`config.mk`:
```
export PLATFORM = asap7
export DESIGN_NAME = alu_rr_scheduler
export DESIGN_NICKNAME = d
export VERILOG_FILES = /design/src/rtl/alu_rr_scheduler.sv
export SDC_FILE = /design/constraint.sdc
export NUM_CORES = 1
export LEC_CHECK = 0
export ABC_CLOCK_PERIOD_IN_PS = 230
export CAP_MARGIN = 0
export CELL_PAD_IN_SITES_DETAIL_PLACEMENT = 2
export CELL_PAD_IN_SITES_GLOBAL_PLACEMENT = 2
export CORE_UTILIZATION = 40
export CORNER = BC
export CTS_CLUSTER_DIAMETER = 25
export DETAILED_ROUTE_END_ITERATION = 10
export DONT_BUFFER_PORTS = 1
export PLACE_DENSITY = 0.86
export REMOVE_ABC_BUFFERS = 1
export SYNTH_ARGS = -nofsm -noshare
export SYNTH_HDL_FRONTEND = slang
export SYNTH_SLANG_ARGS = --single-unit
```
`constraint.sdc`:
```
# times in ps, capacitances in fF
create_clock -name clk -period 230 [get_ports clk]
set_input_delay 46 -clock clk [delete_from_list [all_inputs] [get_ports clk]]
set_output_delay 46 -clock clk [all_outputs]
set_load 1 [all_outputs]
```
`src/rtl/alu_rr_scheduler.sv`:
```
// alu_rr_scheduler: arbitrates two requesters onto one combinational ALU.
// A round-robin grant picks a requester in IDLE, its operands are registered
// toward the ALU, the ALU result is captured one cycle later and returned on
// a single response channel tagged with the issuing requester's ID.
module alu_rr_scheduler #(
  parameter int DW   = 8,
  parameter int SELW = 3,
  parameter int CNTW = 16
) (
  input  logic            clk,
  input  logic            rst,
  input  logic            req0_valid,
  output logic            req0_ready,
  input  logic [DW-1:0]   req0_a,
  input  logic [DW-1:0]   req0_b,
  input  logic [SELW-1:0] req0_sel,
  input  logic            req1_valid,
  output logic            req1_ready,
  input  logic [DW-1:0]   req1_a,
  input  logic [DW-1:0]   req1_b,
  input  logic [SELW-1:0] req1_sel,
  output logic [DW-1:0]   alu_a,
  output logic [DW-1:0]   alu_b,
  output logic [SELW-1:0] alu_sel,
  input  logic [DW-1:0]   alu_y,
  output logic            rsp_valid,
  input  logic            rsp_ready,
  output logic [DW-1:0]   rsp_data,
  output logic            rsp_id,
  output logic            busy,
  output logic [CNTW-1:0] op_count
);

  typedef enum logic [1:0] {
    IDLE = 2'd0,
    EXEC = 2'd1,
    RESP = 2'd2
  } state_t;

  state_t state;
  state_t state_next;
  logic   last_grant;  // requester accepted most recently; the other wins a tie
  logic   cur_id;      // requester owning the in-flight operation
  logic   grant;
  logic   accept;
  logic   rsp_done;

  // Next-state, round-robin grant and combinational ready generation
  always_comb begin
    state_next = state;
    grant      = 1'b0;
    accept     = 1'b0;
    req0_ready = 1'b0;
    req1_ready = 1'b0;
    case (state)
      IDLE: begin
        if (req0_valid && req1_valid) begin
          grant = ~last_grant;
        end else if (req1_valid) begin
          grant = 1'b1;
        end else begin
          grant = 1'b0;
        end
        if (req0_valid || req1_valid) begin
          accept     = 1'b1;
          state_next = EXEC;
          if (grant) begin
            req1_ready = 1'b1;
          end else begin
            req0_ready = 1'b1;
          end
        end else begin
          state_next = IDLE;
        end
      end
      EXEC: begin
        state_next = RESP;
      end
      RESP: begin
        if (rsp_ready) begin
          state_next = IDLE;
        end else begin
          state_next = RESP;
        end
      end
      default: begin
        state_next = IDLE;
      end
    endcase
  end

  assign rsp_done = (state == RESP) && rsp_valid && rsp_ready;
  assign busy     = (state != IDLE);

  // State register
  always_ff @(posedge clk or posedge rst) begin
    if (rst) begin
      state <= IDLE;
    end else begin
      state <= state_next;
    end
  end

  // Operand registers toward the ALU, plus grant bookkeeping; change only on accept
  always_ff @(posedge clk or posedge rst) begin
    if (rst) begin
      alu_a      <= {DW{1'b0}};
      alu_b      <= {DW{1'b0}};
      alu_sel    <= {SELW{1'b0}};
      cur_id     <= 1'b0;
      last_grant <= 1'b1;
    end else if (accept) begin
      alu_a      <= grant ? req1_a   : req0_a;
      alu_b      <= grant ? req1_b   : req0_b;
      alu_sel    <= grant ? req1_sel : req0_sel;
      cur_id     <= grant;
      last_grant <= grant;
    end
  end

  // Response capture after the ALU settles, held until the consumer takes it
  always_ff @(posedge clk or posedge rst) begin
    if (rst) begin
      rsp_valid <= 1'b0;
      rsp_data  <= {DW{1'b0}};
      rsp_id    <= 1'b0;
    end else if (state == EXEC) begin
      rsp_valid <= 1'b1;
      rsp_data  <= alu_y;
      rsp_id    <= cur_id;
    end else if (rsp_done) begin
      rsp_valid <= 1'b0;
    end
  end

  // Completed-response counter, wraps naturally
  always_ff @(posedge clk or posedge rst) begin
    if (rst) begin
      op_count <= {CNTW{1'b0}};
    end else if (rsp_done) begin
      op_count <= op_count + CNTW'(1);
    end
  end

endmodule

```
==> run_results.csv <==
group,metric,value,unit
floorplan,dieWidth,11.5,µm
floorplan,ioPinCount,99,
floorplan,dieArea,132,µm²
critical_path,start_kind,"register",
detailed_routing,avgRoutedWirePerCell,2.27,µm
worst_hold_path,hp-class,"in2async",
critical_path,required,184,ps
pwr,p_per_area,31600,nW/µm²
grt,grt_pass1_vias,2405,
pwr,p_sw,0.000497,W
clock_network,clockBufferDepth,2,
outcome,outcome,"finished clean",
synth,synth_seq_cells,49,
pwr,power_frac_clock,11.6,%
sta,slew_headroom,69.7,%
sta,setup_tns,0,ps
synth,synth_seq_area_share,51.5,%
sta,fmax,4520,MHz
pwr,power.share.combinational,47.4,%
sta,rsz0062_at_grt,"false",
pwr,seq_power_share,41.0,%
clock_network,cts.sinks,49,
flow_run,drv_cap,0,
detailed_routing,dr_total_vias,2459,
synth,netlist_area,36.1,µm²
finish,syn2layout_area_growth,13.3,%
clock_network,cts-root-buf,"BUFx2",
synth,synthesis.instances,245,
sta,maxSlewViolCount,0,
grt,gr-total-overflow,0,
detailed_routing,drt-initial-drc-count,44,
sta,finClkSkew,6.00,ps
placement,port_buffers,0,
placement,place_ws,17.9,ps
synth,synth_largest_area_cell,"DFFASRHQNx1",
synth,yosysWarnings,1,
sta,tightest_slew,97.0,ps
finish,fillers,562,
placement,dp_hpwl,634,µm
finish,drive_above_1_share,23.4,%
critical_path,crit_path_max_fanout,20,
clock_network,cts_tree,"built",
critical_path,crit_type,"reg2out",
clock_network,clk_pin_slew_worst_paths,36,ps
floorplan,start_util,41.6,%
synth,synth_top_area_share,51.5,%
critical_path,end_kind,"primary output",
floorplan,coreArea,86.8,µm²
finish,post-route-util,47.1,%
placement,gp_congestion,0.551,
synth,syn_avg_cell_area,0.147,µm²
detailed_routing,dr.pass1.iters,2,
finish,instances_no_fill,371,
clock_network,cts_buffers,5,
clock_network,clock_latency,43,ps
synth,synth_area_leaders,"DFFASRHQNx1 51%, AO21x1 6.5%, INVx1 6.5%",
finish,fin_nets,353,
grt,track_usage,7.57,%
sta,finalSetupViolCount,0,
grt,grt_max_degree,28,
floorplan,num_rows,34,
sta,final_hold_viol_count,0,
detailed_routing,routed_wl,844,µm
pwr,p_leak,17.2,nW
placement,dpl.cell_count,351,
finish,antenna_cells,0,
synth,yosysUniqueCellTypes,26,
pwr,switching_share,38.4,%
pwr,internal_power,0.000796,W
floorplan,fp.dieH,11.5,µm
pwr,ir_drop,6530,µV
clock_network,h-tree-depth,2,
sta,post-route-period-util,96.3,%
critical_path,arrival,175,ps
sta,final.min_clock_period,221,ps
detailed_routing,vias_per_cell,6.63,
grt,grt_pass1_wl,1290,µm
sta,worst_slack,8.53,ps
detailed_routing,final_antenna_net_count,0,
detailed_routing,route.detailed.drc,0,
==> worst max-delay path: stages, from the launching register on <==
cell	delay, ps
DFFASRHQNx1	56
AND2x4	28
OA211x2	44
==> area by class of cell <==
cell class                 instances  area [µm²]  share of cell area [%]
timing repair buffer              16        1.33                    3.25
tie                               49        2.14                    5.24
multi-input combinational        127        13.9                    34.0
tap                               68        1.98                    4.85
inverter                          54        2.36                    5.78
clock buffer                       5       0.365                   0.892
sequential                        49        18.6                    45.4
clock inverter                     3       0.248                   0.606
==> power by group through the flow <==
stage / Clock [W] / Combinational (W) / Sequential, W
2_1_floorplan: 0 / 0.000507 / 0.000537
3_3_place_gp: 0 / 0.000586 / 0.000537
3_5_place_dp: 0 / 0.000597 / 0.000540
4_1_cts: 0.000154 / 0.000601 / 0.000532
5_1_grt: 0.000161 / 0.000645 / 0.000536
6_report: 0.000150 / 0.000613 / 0.000531
==> Yosys cell counts <==
cell type    instances
XNOR2x2             11
AO22x1               1
OR3x1                9
OA21x2              23
AND3x1               2
OR3x2                2
OR5x1                2
NAND2x1              4
OA22x2               4
AOI21x1              3
INVx1               54
NOR2x1               5
AO21x1              27
BUFx6f               3
OAI21x1              1
OA211x2              1
BUFx2                9
OR4x1                7
AND2x4               1
AO32x1              15
BUFx3                2
TIEHIx1              1
XNOR2x1              5
DFFASRHQNx1         49
BUFx4f               1
OR2x2                3
==> flip-flops by register name, summed over array words and instances (netlist names) <==
register and count:
op_count 16, alu_a 8, alu_b 8, rsp_data 8, alu_sel 3, state 2, cur_id 1, last_grant 1
rsp_id 1, rsp_valid 1
==> placed cells by master, fill, tap and decap left out, drive strengths merged <==
cell type	instances
AND2	1
OR3	11
NOR2	5
OR2	3
OA21	23
AO21	27
TIEHI	49
OA22	4
OR4	7
AND3	2
XNOR2	16
AOI21	3
OAI21	1
BUF	21
NAND2	4
DFFASRHQN	49
AO32	15
INV	57
OR5	2
AO22	1
OA211	2
==> stage by stage <==
| step | cell area, µm² | total power, W | hold WS [ps] |
|---|---|---|---|
| after detailed placement | 39.3 | 0.00114 | 39.8 |
| after floorplan | 36.8 | 0.00104 | 38.0 |
| after global placement | 39.3 | 0.00112 | 39.2 |
| final | 40.9 | 0.00129 | 5.65 |
| after CTS | 40.0 | 0.00129 | 1.12 |
| after global routing | 40.9 | 0.00134 | 3.56 |
==> logic make-up after synthesis <==
family / after synthesis / share of synthesized area, %
XOR/XNOR: 16 / 7.32
other: 1 / 0.121
buffers and inverters: 69 / 10.4
AO/OA/AOI/OAI: 75 / 21.5
flip-flops: 49 / 51.5
AND/OR/NAND/NOR: 35 / 9.18
==> routing by layer <==
metal | wire, µm | global-route usage [%]
M4 | 118 | 5.05
M5 | 43 | 2.19
M2 | 281 | 15.0
M3 | 401 | 15.1
M7 | 0 | 0
M6 | 0 | 0
==> repair_timing <==
item | 4_1_cts | 5_1_grt
pin swaps | 1 | 0
hold buffers | 0 | 9
resized for setup | 0 | 1
setup buffers | 0 | 2
gates cloned | 1 | 0
endpoints found under the hold margin | 0 | 9
endpoints found under the setup margin | 1 | 2
==> path summary, 6_finish.rpt <==
path,from,end,slack [ps],cells after the start
setup / recovery,state[1]$_DFF_PP0_,req1_ready,9,2
hold / removal,rst,rsp_data[7]$_DFFE_PP0P_,6,1
setup reg to reg,state[1]$_DFF_PP0_,alu_b[5]$_DFFE_PP0P_,18,6
hold reg to reg,cur_id$_DFFE_PP0P_,cur_id$_DFFE_PP0P_,39,1
max in group asynchronous,rst,op_count[8]$_DFFE_PP0P_,161,2
min in group clk,req0_b[1],alu_b[1]$_DFFE_PP0P_,13,2
Note: power is estimated with default switching activity, not from simulation.
